==> config.mk <==
export PLATFORM = ihp-sg13g2
export DESIGN_NAME = core_local_interruptor
export DESIGN_NICKNAME = d
export VERILOG_FILES = /design/src/rtl/memory_map_pkg.sv /design/src/rtl/byte_en_register.sv /design/src/rtl/core_local_interruptor.sv
export SDC_FILE = /design/constraint.sdc
export NUM_CORES = 1
export LEC_CHECK = 0
export ABC_AREA = 1
export BUFFER_PORTS_ARGS = -buffer_cell sg13g2_buf_4
export CORE_MARGIN = 17
export CORE_UTILIZATION = 35
export DETAILED_ROUTE_END_ITERATION = 10
export PLACE_DENSITY = 0.67
export SYNTH_ARGS = -nofsm -noshare
export SYNTH_HDL_FRONTEND = slang
export SYNTH_SLANG_ARGS = --single-unit
==> constraint.sdc <==
create_clock -name clock -period 6.08 [get_ports clock]
set_input_delay 1.824 -clock clock [delete_from_list [all_inputs] [get_ports clock]]
set_output_delay 1.824 -clock clock [all_outputs]
set_load 0.02 [all_outputs]
==> src/rtl/memory_map_pkg.sv <==
// Shared address map and bus-state definitions for the core-local peripherals.
//
// Contents:
//   MsipAddr / MtimecmpAddr / MtimeAddr : byte offsets of the CLINT registers
//   MtimecmpHiAddr / MtimeHiAddr        : high-word offsets used on a 32-bit bus
//   clint_state_t                       : CLINT bus handshake states (IDLE, ACK)
package memory_map_pkg;

  localparam logic [15:0] MsipAddr       = 16'h0000;
  localparam logic [15:0] MtimecmpAddr   = 16'h4000;
  localparam logic [15:0] MtimecmpHiAddr = 16'h4004;
  localparam logic [15:0] MtimeAddr      = 16'hBFF8;
  localparam logic [15:0] MtimeHiAddr    = 16'hBFFC;

  typedef enum logic {
    IDLE = 1'b0,
    ACK  = 1'b1
  } clint_state_t;

endpackage

==> src/rtl/byte_en_register.sv <==
// Register of width N with one write enable per byte and a configurable reset value.
//
// Ports:
//   clock : system clock
//   reset : asynchronous, active-high reset (loads RESET_VALUE)
//   be    : per-byte write enables, bit i enables byte i of d
//   d     : next value for the enabled bytes
//   q     : current register value
module byte_en_register #(
  parameter int N = 64,
  parameter logic [N-1:0] RESET_VALUE = '0
) (
  input  logic           clock,
  input  logic           reset,
  input  logic [N/8-1:0] be,
  input  logic [N-1:0]   d,
  output logic [N-1:0]   q
);

  // Each enabled byte takes its slice of d; disabled bytes keep their value.
  always_ff @(posedge clock or posedge reset) begin
    if (reset) begin
      q <= RESET_VALUE;
    end else begin
      for (int i = 0; i < N/8; i++) begin
        if (be[i]) begin
          q[i*8 +: 8] <= d[i*8 +: 8];
        end
      end
    end
  end

endmodule

==> src/rtl/core_local_interruptor.sv <==
// Core-local interruptor: software interrupt bit, 64-bit real-time counter and
// its comparator, exposed as a Wishbone-style bus slave and fed to the CSR file.
//
// Ports:
//   clock, reset         : system clock, asynchronous active-high reset
//   wb_cyc, wb_stb       : bus cycle / strobe; a request is taken when both are high
//   wb_we                : 1 = write, 0 = read
//   wb_addr              : byte offset within the block
//   wb_sel               : byte lane enables
//   wb_dat_i / wb_dat_o  : write data / registered read data
//   wb_ack               : one-cycle acknowledge, one cycle after acceptance
//   msip                 : machine software interrupt pending
//   mtime, mtimecmp      : timer value and comparator (64 bits on either bus width)
module core_local_interruptor
  import memory_map_pkg::*;
#(
  parameter int DATA_SIZE    = 64,
  parameter int CLOCK_CYCLES = 10
) (
  input  logic                   clock,
  input  logic                   reset,
  input  logic                   wb_cyc,
  input  logic                   wb_stb,
  input  logic                   wb_we,
  input  logic [15:0]            wb_addr,
  input  logic [DATA_SIZE/8-1:0] wb_sel,
  input  logic [DATA_SIZE-1:0]   wb_dat_i,
  output logic [DATA_SIZE-1:0]   wb_dat_o,
  output logic                   wb_ack,
  output logic                   msip,
  output logic [63:0]            mtime,
  output logic [63:0]            mtimecmp
);

  localparam int PRESC_W = (CLOCK_CYCLES > 1) ? $clog2(CLOCK_CYCLES) : 1;
  localparam logic [PRESC_W-1:0] PRESC_MAX = PRESC_W'(CLOCK_CYCLES - 1);

  clint_state_t state, next_state;

  logic                 accept;
  logic                 write;
  logic                 read;
  logic                 hit_msip;
  logic [63:0]          wr_data;
  logic [7:0]           cmp_be;
  logic [7:0]           time_be_bus;
  logic [DATA_SIZE-1:0] rd_data;

  logic [PRESC_W-1:0]   prescaler;
  logic                 tick;
  logic                 time_write;
  logic [7:0]           time_be;
  logic [63:0]          time_d;

  // A request is only taken in IDLE, so a held strobe yields one access per two cycles.
  assign accept = (state == IDLE) && wb_cyc && wb_stb;
  assign write  = accept && wb_we;
  assign read   = accept && !wb_we;

  // Bus-width specific decode: maps the bus lanes onto the 64-bit registers
  // as byte enables and builds the read value for the addressed word.
  if (DATA_SIZE == 64) begin : g_bus64
    localparam logic [15:0] Mask = 16'hFFF8;
    logic hit_cmp;
    logic hit_time;

    assign hit_msip    = (wb_addr & Mask) == MsipAddr;
    assign hit_cmp     = (wb_addr & Mask) == MtimecmpAddr;
    assign hit_time    = (wb_addr & Mask) == MtimeAddr;
    assign wr_data     = wb_dat_i;
    assign cmp_be      = (write && hit_cmp)  ? wb_sel : 8'h00;
    assign time_be_bus = (write && hit_time) ? wb_sel : 8'h00;

    // Read mux; unmapped offsets return zero.
    always_comb begin
      rd_data = '0;
      if (hit_msip) begin
        rd_data[0] = msip;
      end else if (hit_cmp) begin
        rd_data = mtimecmp;
      end else if (hit_time) begin
        rd_data = mtime;
      end
    end
  end else begin : g_bus32
    localparam logic [15:0] Mask = 16'hFFFC;
    logic hit_cmp_lo;
    logic hit_cmp_hi;
    logic hit_time_lo;
    logic hit_time_hi;

    assign hit_msip    = (wb_addr & Mask) == MsipAddr;
    assign hit_cmp_lo  = (wb_addr & Mask) == MtimecmpAddr;
    assign hit_cmp_hi  = (wb_addr & Mask) == MtimecmpHiAddr;
    assign hit_time_lo = (wb_addr & Mask) == MtimeAddr;
    assign hit_time_hi = (wb_addr & Mask) == MtimeHiAddr;
    assign wr_data     = {wb_dat_i, wb_dat_i};
    assign cmp_be      = {(write && hit_cmp_hi)  ? wb_sel : 4'h0,
                          (write && hit_cmp_lo)  ? wb_sel : 4'h0};
    assign time_be_bus = {(write && hit_time_hi) ? wb_sel : 4'h0,
                          (write && hit_time_lo) ? wb_sel : 4'h0};

    // Read mux; each half of a 64-bit register is its own word.
    always_comb begin
      rd_data = '0;
      if (hit_msip) begin
        rd_data[0] = msip;
      end else if (hit_cmp_lo) begin
        rd_data = mtimecmp[31:0];
      end else if (hit_cmp_hi) begin
        rd_data = mtimecmp[63:32];
      end else if (hit_time_lo) begin
        rd_data = mtime[31:0];
      end else if (hit_time_hi) begin
        rd_data = mtime[63:32];
      end
    end
  end

  // Handshake state register.
  always_ff @(posedge clock or posedge reset) begin
    if (reset) begin
      state <= IDLE;
    end else begin
      state <= next_state;
    end
  end

  // Handshake next state: IDLE waits for a request, ACK always returns to IDLE.
  always_comb begin
    next_state = state;
    case (state)
      IDLE:    if (accept) next_state = ACK;
      ACK:     next_state = IDLE;
      default: next_state = IDLE;
    endcase
  end

  // Registered acknowledge and read data; read data holds until the next read.
  always_ff @(posedge clock or posedge reset) begin
    if (reset) begin
      wb_ack   <= 1'b0;
      wb_dat_o <= '0;
    end else begin
      wb_ack <= accept;
      if (read) begin
        wb_dat_o <= rd_data;
      end
    end
  end

  // Software interrupt bit: only bit 0 of the MSIP word exists.
  always_ff @(posedge clock or posedge reset) begin
    if (reset) begin
      msip <= 1'b0;
    end else if (write && hit_msip && wb_sel[0]) begin
      msip <= wr_data[0];
    end
  end

  assign time_write = |time_be_bus;
  assign tick       = (prescaler == PRESC_MAX);

  // Prescaler: wraps every CLOCK_CYCLES cycles, and restarts whenever software
  // writes any byte of mtime so the next tick is a full period away.
  always_ff @(posedge clock or posedge reset) begin
    if (reset) begin
      prescaler <= '0;
    end else if (time_write || tick) begin
      prescaler <= '0;
    end else begin
      prescaler <= prescaler + PRESC_W'(1);
    end
  end

  // A bus write to mtime overrides the tick: written bytes take bus data and
  // the rest keep their old value with no increment.
  assign time_be = time_write ? time_be_bus : {8{tick}};
  assign time_d  = time_write ? wr_data : mtime + 64'd1;

  byte_en_register #(
    .N           (64),
    .RESET_VALUE ({64{1'b1}})
  ) u_mtimecmp (
    .clock (clock),
    .reset (reset),
    .be    (cmp_be),
    .d     (wr_data),
    .q     (mtimecmp)
  );

  byte_en_register #(
    .N           (64),
    .RESET_VALUE ('0)
  ) u_mtime (
    .clock (clock),
    .reset (reset),
    .be    (time_be),
    .d     (time_d),
    .q     (mtime)
  );

endmodule
# Word level (Yosys, flattened, before mapping)
# Index checks and enable logic that the tools add are counted.
# W data, S select, Z words.
[word_totals]
reg_bits = 199
inputBits = 93
out_inout_bits = 194
word_cells = 50
[classes]
addsub = 2
eq_ne = 3
n_mux = 11
bitwise = 1
reduce_logical = 12
[ops]
columns = ["op", "count"]
rows = [
  ["$mux W64", 3],
  ["$add A64 B1 Y64 const B", 1],
  ["$mux W63", 1],
  ["$mux W8", 3],
  ["$logic_not A16 Y1", 1],
  ["$eq A13 B12 Y1 const B", 1],
  ["$eq A13 B13 Y1 const B", 1],
  ["$logic_and A1 B1 Y1", 8],
  ["$reduce_or A8 Y1", 1],
  ["$add A4 B1 Y4 const B", 1],
  ["$eq A4 B4 Y1 const B", 1],
  ["$mux W4", 1],
  ["$mux W1", 2],
  ["$pmux W1 S2", 1],
  ["$logic_not A1 Y1", 1],
  ["$logic_or A1 B1 Y1", 1],
  ["$not A1 Y1", 1],
]

# Depth between registers and ports, before layout
# Gate-level depths: netlist of run 1.
[logic_depth]
word_depth = 9
depth_mapped = 18
depth_no_buf = 17

# Hierarchy
# From an unflattened synthesis of run 1, not the netlist that was laid out.
[unflattened]
hier_cells = 1426
area_unflattened_um2 = 20591.0
[modules_own_cells]
columns = ["mod", "n_inst", "cells_per_inst", "area_per_inst_um2"]
rows = [
  ["core_local_interruptor", 1, 752, 9388.9],
  ["byte_en_register at u_mtime", 1, 273, 5637.3],
  ["byte_en_register at u_mtimecmp", 1, 401, 5564.8],
]

# Least setup slack after synthesis of run 1
# No wires, ideal clock.
[synth_path]
path_type = "in2reg"
startpoint = "in wb_cyc"
endpoint = "reg u_mtime.q[59]"
setup_ns = 0.119
t_arrival_ns = 3.321
required_time_ns = 5.961
setup_slack_ns = 2.640
cell_stages = 15
cell_sequence = "nand2_1 nor2_1 nand2_1 inv_1 nand4_1 buf_1 a21oi_1 nor2_1 nand2_1 buf_1 nor2_1 a21oi_1 dlygate4sd2_1 a21oi_1 a21o_1"
[synth_between]
elab_chain_len = 7
elab_cells_between_ends = 8
cone_classes = "3 x mux; 5 x reduce/logical"
[synth_rtl]
columns = ["element", "line", "source"]
rows = [
  ["start: declaration", "core_local_interruptor.sv:22", "input logic wb_cyc,"],
  ["$logic_and A1 B1 Y1 * (2 in series)", "core_local_interruptor.sv:56", "assign accept = (state == IDLE) && wb_cyc && wb_stb;"],
  ["named net accept", "core_local_interruptor.sv:40", "logic accept;"],
  ["$logic_and A1 B1 Y1 *", "core_local_interruptor.sv:57", "assign write = accept && wb_we;"],
  ["$logic_and A1 B1 Y1 *", "core_local_interruptor.sv:72", "assign time_be_bus = (write && hit_time) ? wb_sel : 8'h00;"],
  ["$mux W8 *", "core_local_interruptor.sv:72", ""],
  ["$reduce_or A8 Y1", "core_local_interruptor.sv:161", "assign time_write = |time_be_bus;"],
  ["$mux W64 or $mux W8 (tied branches)", "core_local_interruptor.sv:179, core_local_interruptor.sv:178", ""],
  ["end signal: indexed assignment", "byte_en_register.sv:27", "q[i*8 +: 8] <= d[i*8 +: 8];"],
  ["end: declaration", "byte_en_register.sv:17", "output logic [N-1:0] q"],
]
# The timed path passes the listed nets; every way through them passes the cells marked *.
# A chain may end at the register's enable or synchronous reset.

# Final worst setup path of run 1
[layout_path]
startpoint = "in wb_addr[11]"
endpoint = "reg u_mtime.q[46]"
[layout_between]
elab_chain_len = 5
elab_cells_between_ends = 6
cone_classes = "1 x eq/ne; 3 x mux; 2 x reduce/logical"
[layout_rtl]
columns = ["element", "line", "source"]
rows = [
  ["start: declaration", "core_local_interruptor.sv:25", "input logic [15:0] wb_addr,"],
  ["$eq A13 B13 Y1 *", "core_local_interruptor.sv:69", "assign hit_time = (wb_addr & Mask) == MtimeAddr;"],
  ["$logic_and A1 B1 Y1 *", "core_local_interruptor.sv:72", ""],
  ["$mux W8 *", "core_local_interruptor.sv:72", ""],
  ["$reduce_or A8 Y1", "core_local_interruptor.sv:161", ""],
  ["$mux W64 or $mux W8 (tied branches)", "core_local_interruptor.sv:179, core_local_interruptor.sv:178", ""],
]
# Mark *: on every way between the ends. The rest lies on a longest branch, timed or not.

==> results of run 1 <==
## routing by layer
metal / vias up / global-route usage [%] / part of all wire (%)
Metal4: 4 / 0.637 / 4.7
Metal1: 5275 / - / -
Metal2: 4846 / 22.3 / 51
Metal3: 264 / 14.6 / 44
Metal5: - / 0 / 0.048
## logic make-up after synthesis
group | count (synthesis) | synth area share [%]
flops | 198 | 51.3
simple gates | 407 | 17.7
compound gates | 382 | 19.5
mux | 1 | 0.0960
xor+xnor | 20 | 1.54
buf+inv | 317 | 9.87
## through the flow
stage	cell area, um^2	utilization (%)	power (mW)	instances	hold WS, ps
final	24900	47.3	4.13	1713	286
after global routing	24900	47.3	4.30	1713	303
after CTS	24900	47.3	4.16	1713	289
after detailed placement	23400	44.4	2.94	1658	281
after global placement	23400	44.4	2.93	1658	271
after floorplan	18900	-	2.54	1325	259
## cells in the mapped netlist (all sizes together), types with 2 or more instances
cell / instances
a21oi: 130
nand2: 249
nor4: 14
o21ai: 148
a21o: 21
buf: 59
inv: 257
xnor2: 20
nand2b: 7
and2: 2
nand3b: 4
nor3: 35
nand3: 33
nor2b: 2
a22oi: 82
nand4: 17
dfrbpq: 198
nor2: 41
and3: 2
## critical path, cell delays in order
cell and delay (ps):
sg13g2_buf_4 60, sg13g2_nand2_1 70, sg13g2_inv_1 40, sg13g2_nand4_1 40, sg13g2_nor2_1 140, sg13g2_inv_1 60, sg13g2_nor2_1 50, sg13g2_buf_1 150
sg13g2_o21ai_1 60, sg13g2_nand3_1 80, sg13g2_nor3_1 520, sg13g2_inv_1 560, sg13g2_o21ai_1 190, sg13g2_o21ai_1 80
## state kept, by name, indices dropped and copies added (netlist names)
register and cells:
u_mtime.q 64, prescaler 4, msip 1, u_mtimecmp.q 64
state 1, wb_dat_o 64
## worst paths after layout
| check | slack, ps | depth (start not counted) | start | end |
|---|---|---|---|---|
| setup / recovery | 2400 | 14 | wb_addr[11] | u_mtime.q[46]$_DFFE_PP0P_ |
| hold / removal | 290 | 2 | u_mtimecmp.q[41]$_DFFE_PP1P_ | u_mtimecmp.q[41]$_DFFE_PP1P_ |
| hold reg to reg | 290 | 2 | u_mtimecmp.q[41]$_DFFE_PP1P_ | u_mtimecmp.q[41]$_DFFE_PP1P_ |
| setup reg to reg | 2850 | 16 | u_mtime.q[0]$_DFFE_PP0P_ | u_mtime.q[59]$_DFFE_PP0P_ |
| max in group asynchronous | 3080 | 7 | reset | u_mtimecmp.q[37]$_DFFE_PP1P_ |
| min in group asynchronous | 1870 | 2 | reset | wb_dat_o[1]$_DFFE_PP0P_ |
## layout make-up
| type | count | area [um^2] |
|---|---|---|
| Clock buffer | 49 | 1500 |
| Clock inverter | 6 | 32.7 |
| Fill cell | 3098 | 27700 |
| Inverter | 257 | 1410 |
| Multi-Input combinational cell | 810 | 7340 |
| Sequential cell | 198 | 9700 |
| Timing Repair Buffer | 393 | 4910 |
## report_power, final
group | switching, mW | internal (mW)
combinational | 0.382 | 0.341
sequential | 0.166 | 2.03
clock | 0.424 | 0.784
total | 0.971 | 3.16
==> flow_summary_export.csv, run 1 <==
group,metric,value,unit
status,run_status,"finished with violations",
status,violations,"max-fanout violations",
sta,timing.max_slew.rel_slack,73.8,%
setup_path,critical_path.startpoint_type,"input pin",
synth,synth.area.top_cells,"sg13g2_dfrbpq_1 (51%), sg13g2_nand2_1 (9.3%), sg13g2_inv_1 (7.3%)",
cts,clock_pin_slew_worst_setup_and_hold_paths,30,ps
cts,tritoncts,"built",
detailed_routing,drt-wirelength-per-cell,29.3,um
detailed_routing,drtPass1Iterations,4,
detailed_routing,viasPerCell,6.06,
sta,max_freq,272,MHz
detailed_routing,routed-wl-metal4,2380,um
sta,finalClockSkew,7.79,ps
synth,synthDistinctLibCells,30,
detailed_routing,drc_errors,0,
sta,worst_slew_pin_slew,657,ps
cts,cts.htree.levels,5,
synth,synth_cells,1325,
finish,layout-drive-gt1-share,20.5,%
cts,cts_max_path_buffers,3,
synth,synth_flop_cell,"sg13g2_dfrbpq_1",
floorplanning,taps,0,
pwr,pwr_density_cell,166,nW/um^2
finish,antenna_cell_count,0,
sta,finalSetupViolations,0,
floorplanning,site_row_count,60,
finish,flow.area_growth_from_synthesis,31.7,%
synth,postSynthAreaPerCell,14.3,um^2
floorplanning,die_width,266,um
sta,grt_setup_unrepaired,"false",
detailed_routing,detailroute.wirelength.metal3,22100,um
floorplanning,initial_utilization,36.0,%
global_route,first_global_vias,10555,
cts,clock_latency,370,ps
global_route,grt_use_total,9.17,%
setup_path,timing.critical_path.arrival,3930,ps
cts,clock-root-buffer,"sg13g2_buf_8",
synth,synth_fp_nets,1418,
pwr,static-leakage-power,1890,nW
sta,clock_period_minus_worst_slack,3680,ps
sta,final_hold_violation_count,0,
floorplanning,dieHeight,266,um
detailed_routing,via_count,10389,
finish,finish.net_count,1802,
placement,placer_congestion_estimate,0.533,
global_route,gr-total-overflow,0,
sta,finalWorstSetupSlack,2400,ps
synth,flop_and_latch_count_out_of_synthesis,198,
hold_path,holdCritPathClass,"reg -> reg",
cts,cts_resized,0,
placement,io_buffer_count,283,
global_route,antenna_found_initial,0,
setup_path,cp_max_fo,8,
synth,synth.largest_area_cell,"sg13g2_dfrbpq_1",
sta,finalCritPeriodShare,60.6,%
floorplanning,num_io_pins,287,
finish,mostFrequentLayoutCell,"sg13g2_buf_4",
job,max_cap_violations,0,
sta,timing.final.max_slew_violations,0,
detailed_routing,initialDrtViolationCount,615,
finish,most-common-layout-cells,"sg13g2_buf_4 (283), sg13g2_inv_1 (261), sg13g2_nand2_1 (242)",
synth,ys.warnings.count,1,
floorplanning,die_area,71000,um^2
cts,cts_hold_repair.buffers,0,
cts,cts_post_setup_buffers_inserted,0,
setup_path,timing.critical_path.required,6320,ps
sta,max_fanout_violation_count,1,
pwr,power.ir.vdd_worst,3.77,mV
synth,syn_std_cell_area,18900,um^2
global_route,grt_start_max_net_pins,17,
detailed_routing,finalWirelength,50200,um
setup_path,critPathKind,"in -> reg",
cts,cts_made_buffers,49,
global_route,grt_pass1_wl,76300,um
placement,place.detailed.hpwl,40500,um
synth,synth_top_area_share,51.3,%
detailed_routing,metal2Wirelength,25700,um
sta,setup-tns-final,0,ps
floorplanning,core_area,52600,um^2
detailed_routing,final_antenna_net_count,0,
placement,worst_setup_slack_post_dpl,2030,ps
setup_path,setup.worst_path.end_class,"register",
cts,number_of_sinks_on_the_clock_net,198,
synth,seq_area_frac_synth,51.3,%
(Power assumes the default switching activity.)
==> run 2, diff against run 1 <==
--- a/config.mk
+++ b/config.mk
@@ -5,12 +5,12 @@
 export SDC_FILE = /design/constraint.sdc
 export NUM_CORES = 1
 export LEC_CHECK = 0
-export ABC_AREA = 1
+export ABC_AREA = 0
 export BUFFER_PORTS_ARGS = -buffer_cell sg13g2_buf_4
 export CORE_MARGIN = 17
 export CORE_UTILIZATION = 35
 export DETAILED_ROUTE_END_ITERATION = 10
-export PLACE_DENSITY = 0.67
+export PLACE_DENSITY = 0.66
 export SYNTH_ARGS = -nofsm -noshare
 export SYNTH_HDL_FRONTEND = slang
 export SYNTH_SLANG_ARGS = --single-unit
==> constraint.sdc (replaced) <==
create_clock -name clock -period 3.4 [get_ports clock]
set_input_delay 1.02 -clock clock [delete_from_list [all_inputs] [get_ports clock]]
set_output_delay 1.02 -clock clock [all_outputs]
set_load 0.02 [all_outputs]
==> flow_summary_export.csv, run 2 <==
group,metric,value,unit
synth,syn_std_cell_area,19400,um^2
sta,timing.final.max_slew_violations,0,
placement,worst_setup_slack_post_dpl,466,ps
finish,finish.net_count,1778,
sta,timing.max_slew.rel_slack,77.5,%
global_route,grt_pass1_wl,81400,um
sta,finalCritPeriodShare,75.2,%
setup_path,critPathKind,"in -> reg",
setup_path,setup.worst_path.end_class,"register",
cts,clock_pin_slew_worst_setup_and_hold_paths,30,ps
floorplanning,core_area,54100,um^2
hold_path,holdCritPathClass,"reg -> reg",
finish,mostFrequentLayoutCell,"sg13g2_buf_4",
cts,cts.htree.levels,5,
floorplanning,die_width,269,um
finish,cell_area_after_layout,25200,um^2
sta,max_fanout_violation_count,1,
sta,grt_setup_unrepaired,"false",
sta,finalSetupViolations,0,
setup_path,timing.critical_path.arrival,2800,ps
floorplanning,die_area,72600,um^2
detailed_routing,finalWirelength,54500,um
floorplanning,taps,0,
floorplanning,site_row_count,61,
cts,cts_made_buffers,49,
synth,synth_fp_nets,1394,
detailed_routing,drtPass1Iterations,4,
pwr,power.ir.vdd_worst,5.70,mV
finish,most-common-layout-cells,"sg13g2_buf_4 (284), sg13g2_dfrbpq_1 (198), sg13g2_a21oi_1 (174)",
job,max_cap_violations,0,
placement,placer_congestion_estimate,0.560,
synth,synth_top_area_share,50.0,%
status,violations,"max-fanout violations",
global_route,grt_use_total,9.76,%
cts,cts_hold_repair.buffers,0,
synth,synth_flop_cell,"sg13g2_dfrbpq_1",
synth,yosys.cell_count.top_type,"sg13g2_dfrbpq_1",
global_route,first_global_vias,10736,
synth,ys.warnings.count,1,
placement,place.detailed.hpwl,44100,um
sta,clock_period_minus_worst_slack,2560,ps
detailed_routing,final_antenna_net_count,0,
sta,final_hold_violation_count,0,
cts,cts_resized,0,
detailed_routing,via_count,10616,
placement,io_buffer_count,283,
finish,antenna_cell_count,0,
sta,timing.hold.ws,294,ps
global_route,gr-total-overflow,0,
setup_path,timing.critical_path.required,3640,ps
synth,postSynthAreaPerCell,14.9,um^2
sta,setup-tns-final,0,ps
detailed_routing,drt-wirelength-per-cell,32.3,um
synth,synth.area.top_cells,"sg13g2_dfrbpq_1 (50%), sg13g2_a21oi_1 (8.1%), sg13g2_o21ai_1 (7.1%)",
finish,layout_top_registers,"u_mtime.q (64), u_mtimecmp.q (64), wb_dat_o (64)",
floorplanning,initial_utilization,35.8,%
detailed_routing,drc_errors,0,
cts,clock-root-buffer,"sg13g2_buf_8",
global_route,grt_start_max_net_pins,17,
global_route,antenna_found_initial,0,
cts,cts_post_setup_buffers_inserted,0,
synth,synthDistinctLibCells,31,
detailed_routing,viasPerCell,6.29,
synth,ys_top_cells_by_count,"sg13g2_dfrbpq_1 (198), sg13g2_a21oi_1 (174), sg13g2_nor2_1 (167)",
sta,worst_slew_pin_slew,565,ps
detailed_routing,initialDrtViolationCount,636,
sta,finalWorstSetupSlack,842,ps
floorplanning,dieHeight,269,um
sta,max_freq,391,MHz
finish,layout-drive-gt1-share,21.1,%
floorplanning,num_io_pins,287,
pwr,static-leakage-power,1960,nW
setup_path,critical_path.startpoint_type,"input pin",
synth,flop_and_latch_count_out_of_synthesis,198,
status,run_status,"finished with violations",
finish,flow.area_growth_from_synthesis,29.8,%
synth,synth.largest_area_cell,"sg13g2_dfrbpq_1",
cts,tritoncts,"built",
cts,number_of_sinks_on_the_clock_net,198,
cts,clock_latency,380,ps
synth,synth_cells,1301,
sta,finalClockSkew,11.0,ps
synth,seq_area_frac_synth,50.0,%
placement,postPlaceCellArea,23600,um^2
pwr,pwr_density_cell,248,nW/um^2
cts,cts_max_path_buffers,3,
setup_path,cp_max_fo,8,
-- run 2: layer usage --
metal   global-route usage (%)  vias up  routed length [um]  part of all wire [%]
Metal1                       -     5406                   -                     -
Metal2                    23.6     4904               27700                    51
Metal3                    15.9      302               24900                    46
Metal4                   0.349        4                1860                   3.4
Metal5                       0        -                  31                 0.057
-- run 2: logic make-up after synthesis --
kind of cell / share of synthesized area, %
XOR/XNOR: 0.0749
buffers and inverters: 8.38
AND/OR/NAND/NOR: 22.5
flip-flops: 50.0
AO/OA/AOI/OAI: 18.8
multiplexers: 0.187
-- run 2: per-stage QoR --
step	power, mW	util, %	cells
global route	6.45	46.5	1689
finish	6.24	46.5	1689
CTS	6.28	46.5	1689
detailed placement	4.13	43.7	1634
global placement	4.12	43.7	1634
floorplan	3.76	-	1301
-- run 2: layout make-up --
class                      instances  area (um^2)
clock buffer                      49         1500
sequential                       198         9700
inverter                         106          579
multi-input combinational        886         8070
fill                            3255        28900
timing repair buffer             444         5290
clock inverter                     6         32.7
-- run 2: critical path, cell delays in order --
cell	delay, ps
sg13g2_buf_4	80
sg13g2_nand3_1	100
sg13g2_nor4_2	210
sg13g2_buf_1	200
sg13g2_nand4_1	320
sg13g2_buf_1	270
sg13g2_buf_2	170
sg13g2_buf_1	160
sg13g2_o21ai_1	70
sg13g2_a21oi_1	90
sg13g2_nor3_1	110
-- run 2: report_power, final --
| group | internal [mW] | switching [mW] |
|---|---|---|
| Sequential | 3.34 | 0.108 |
| Clock | 1.40 | 0.740 |
| Combinational | 0.306 | 0.348 |
| Total | 5.04 | 1.20 |
-- run 2: path summary, 6_finish.rpt --
kind / from / end / slack [ps] / cells after the start
max: wb_addr[15] / u_mtime.q[28]$_DFFE_PP0P_ / 840 / 11
min: u_mtimecmp.q[41]$_DFFE_PP1P_ / u_mtimecmp.q[41]$_DFFE_PP1P_ / 290 / 2
max reg2reg: u_mtime.q[4]$_DFFE_PP0P_ / u_mtime.q[61]$_DFFE_PP0P_ / 1190 / 8
min reg2reg: u_mtimecmp.q[41]$_DFFE_PP1P_ / u_mtimecmp.q[41]$_DFFE_PP1P_ / 290 / 2
max in group asynchronous: reset / wb_dat_o[63]$_DFFE_PP0P_ / 1650 / 5
min in group asynchronous: reset / u_mtime.q[13]$_DFFE_PP0P_ / 940 / 2
==> run 3, diff against run 2 <==
==> constraint.sdc (replaced) <==
create_clock -name clock -period 2.6 [get_ports clock]
set_input_delay 0.78 -clock clock [delete_from_list [all_inputs] [get_ports clock]]
set_output_delay 0.78 -clock clock [all_outputs]
set_load 0.02 [all_outputs]
==> flow_summary_export.csv, run 3 (synthesis results as in run 2) <==
group,metric,value,unit
floorplanning,taps,0,
floorplanning,die_width,269,um
sta,finalCritPeriodShare,81.3,%
detailed_routing,routed-wl-metal4,1700,um
sta,setup-tns-final,0,ps
detailed_routing,viasPerCell,6.27,
global_route,grt_start_max_net_pins,17,
global_route,grt_use_total,9.75,%
detailed_routing,drtPass1Iterations,4,
setup_path,critical_path.cell_chain,"buf_4 > nand4_1 > nor2_1 > nand4_1 > buf_2 > buf_4 > buf_2 > o21ai_1 > a21oi_1 > nor3_1",
placement,placer_congestion_estimate,0.567,
detailed_routing,initialDrtViolationCount,639,
sta,grt_setup_unrepaired,"false",
floorplanning,dieHeight,269,um
finish,layout-drive-gt1-share,22.4,%
cts,tritoncts,"built",
cts,number_of_sinks_on_the_clock_net,198,
detailed_routing,drt-wirelength-per-cell,32.1,um
pwr,power.ir.vdd_worst,4.04,mV
global_route,grt_pass1_wl,81500,um
setup_path,cp_max_fo,8,
setup_path,critical_path.startpoint_type,"input pin",
finish,final_cell_count_no_fill,1697,
placement,place.detailed.hpwl,44600,um
placement,placed_cells,1642,
sta,max_fanout_violation_count,1,
placement,io_buffer_count,283,
cts,clock_latency,380,ps
cts,clock_pin_slew_worst_setup_and_hold_paths,30,ps
sta,worst_slew_pin_slew,497,ps
pwr,p_switching,1.57,mW
setup_path,critical_path.top_delay_family,"simple AND/OR/NAND/NOR gates",
cts,cts_resized,0,
detailed_routing,metal2Wirelength,27700,um
detailed_routing,finalWirelength,54500,um
cts,cts_post_setup_buffers_inserted,0,
pwr,pwr-share-seq,55.1,%
detailed_routing,detailroute.wirelength.metal3,25100,um
setup_path,timing.critical_path.arrival,2360,ps
setup_path,critPathKind,"in -> reg",
sta,finalSetupViolations,0,
pwr,power.clock.fraction,34.4,%
global_route,antenna_found_initial,0,
job,max_cap_violations,0,
floorplanning,initial_utilization,35.8,%
floorplanning,site_row_count,61,
detailed_routing,final_antenna_net_count,0,
finish,most-common-layout-cells,"sg13g2_buf_4 (289), sg13g2_dfrbpq_1 (198), sg13g2_a21oi_1 (174)",
setup_path,critical_path.slowest_cell,"sg13g2_nand4_1",
setup_path,critPathBufInv,4,
floorplanning,die_area,72600,um^2
finish,final_util,46.8,%
cts,cts_made_buffers,49,
finish,finish.net_count,1786,
setup_path,max_stage_delay,340,ps
cts,cts.htree.levels,5,
finish,layout_top_registers,"u_mtime.q (64), u_mtimecmp.q (64), wb_dat_o (64)",
floorplanning,num_io_pins,287,
global_route,gr-total-overflow,0,
sta,clock_period_minus_worst_slack,2110,ps
pwr,cellInternalPower,6.60,mW
sta,timing.max_slew.rel_slack,80.2,%
cts,cts_hold_repair.buffers,0,
sta,finalClockSkew,8.47,ps
status,run_status,"finished with violations",
setup_path,setup.worst_path.end_class,"register",
floorplanning,core_area,54100,um^2
cts,clock-root-buffer,"sg13g2_buf_8",
setup_path,reg2reg_slack,590,ps
sta,final_hold_violation_count,0,
detailed_routing,via_count,10641,
detailed_routing,drc_errors,0,
pwr,static-leakage-power,1970,nW
finish,antenna_cell_count,0,
sta,max_freq,473,MHz
setup_path,timing.critical_path.required,2840,ps
pwr,switching_share,19.2,%
status,violations,"max-fanout violations",
finish,mostFrequentLayoutCell,"sg13g2_buf_4",
hold_path,holdCritPathClass,"reg -> reg",
cts,cts_max_path_buffers,3,
global_route,first_global_vias,10860,
pwr,pwr_density_cell,323,nW/um^2
pwr,comb_power_share,10.5,%
sta,timing.final.max_slew_violations,0,
finish,flow.area_growth_from_synthesis,30.6,%
==> run 3: cell count changes in the layout (fill, tap and decap cells not counted) <==
cell	change
sg13g2_buf_1	-15
sg13g2_buf_8	+2
sg13g2_buf_4	+5
sg13g2_buf_2	+16
sg13g2_inv_4	+1
sg13g2_inv_2	-1
==> run 3: final timing paths <==
kind,cells after the start,startpoint,endpoint
worst min register to register,2,u_mtimecmp.q[6]$_DFFE_PP1P_,u_mtimecmp.q[6]$_DFFE_PP1P_
max in group asynchronous,5,reset,u_mtimecmp.q[63]$_DFFE_PP1P_
worst max-delay path,10,wb_addr[3],u_mtime.q[28]$_DFFE_PP0P_
worst min-delay path,2,u_mtimecmp.q[6]$_DFFE_PP1P_,u_mtimecmp.q[6]$_DFFE_PP1P_
worst max register to register,7,u_mtime.q[38]$_DFFE_PP0P_,u_mtime.q[52]$_DFFE_PP0P_
min in group asynchronous,3,reset,u_mtimecmp.q[39]$_DFFE_PP1P_
==> run 3: area by class of cell <==
cell class	count	area, um^2
clock buffer	49	1500
inverter	106	582
timing repair buffer	452	5450
multi-input combinational	886	8070
fill	3215	28800
sequential	198	9700
clock inverter	6	32.7
==> run 3: through the flow <==
step	hold WS [ps]	area (um^2)	power (mW)	setup slack (ps)
detailed placement	289	23800	5.41	108
global route	312	25300	8.42	332
global placement	285	23800	5.39	165
CTS	298	25300	8.21	493
floorplan	273	19400	4.90	725
finish	295	25300	8.17	485
==> run 3: power by group through the flow <==
stage / Sequential [mW] / Clock [mW] / Combinational (mW)
after global routing: 4.53 / 2.97 / 0.931
after global placement: 4.53 / 0 / 0.854
after floorplan: 4.62 / 0 / 0.285
after detailed placement: 4.54 / 0 / 0.870
final: 4.50 / 2.81 / 0.861
after CTS: 4.51 / 2.84 / 0.873
==> run 3: metal layers <==
layer | up-vias | global-route usage, % | share of wire, %
Metal1 | 5407 | - | -
Metal4 | 2 | 0.112 | 3.1
Metal2 | 4946 | 23.5 | 51
Metal3 | 286 | 16.1 | 46
Metal5 | - | 0 | 0.0055
==> run 3: tightest hold or removal path, stage by stage, from the launching register on <==
cell and delay [ps]:
sg13g2_dfrbpq_1 190, sg13g2_nand2_1 40, sg13g2_o21ai_1 40
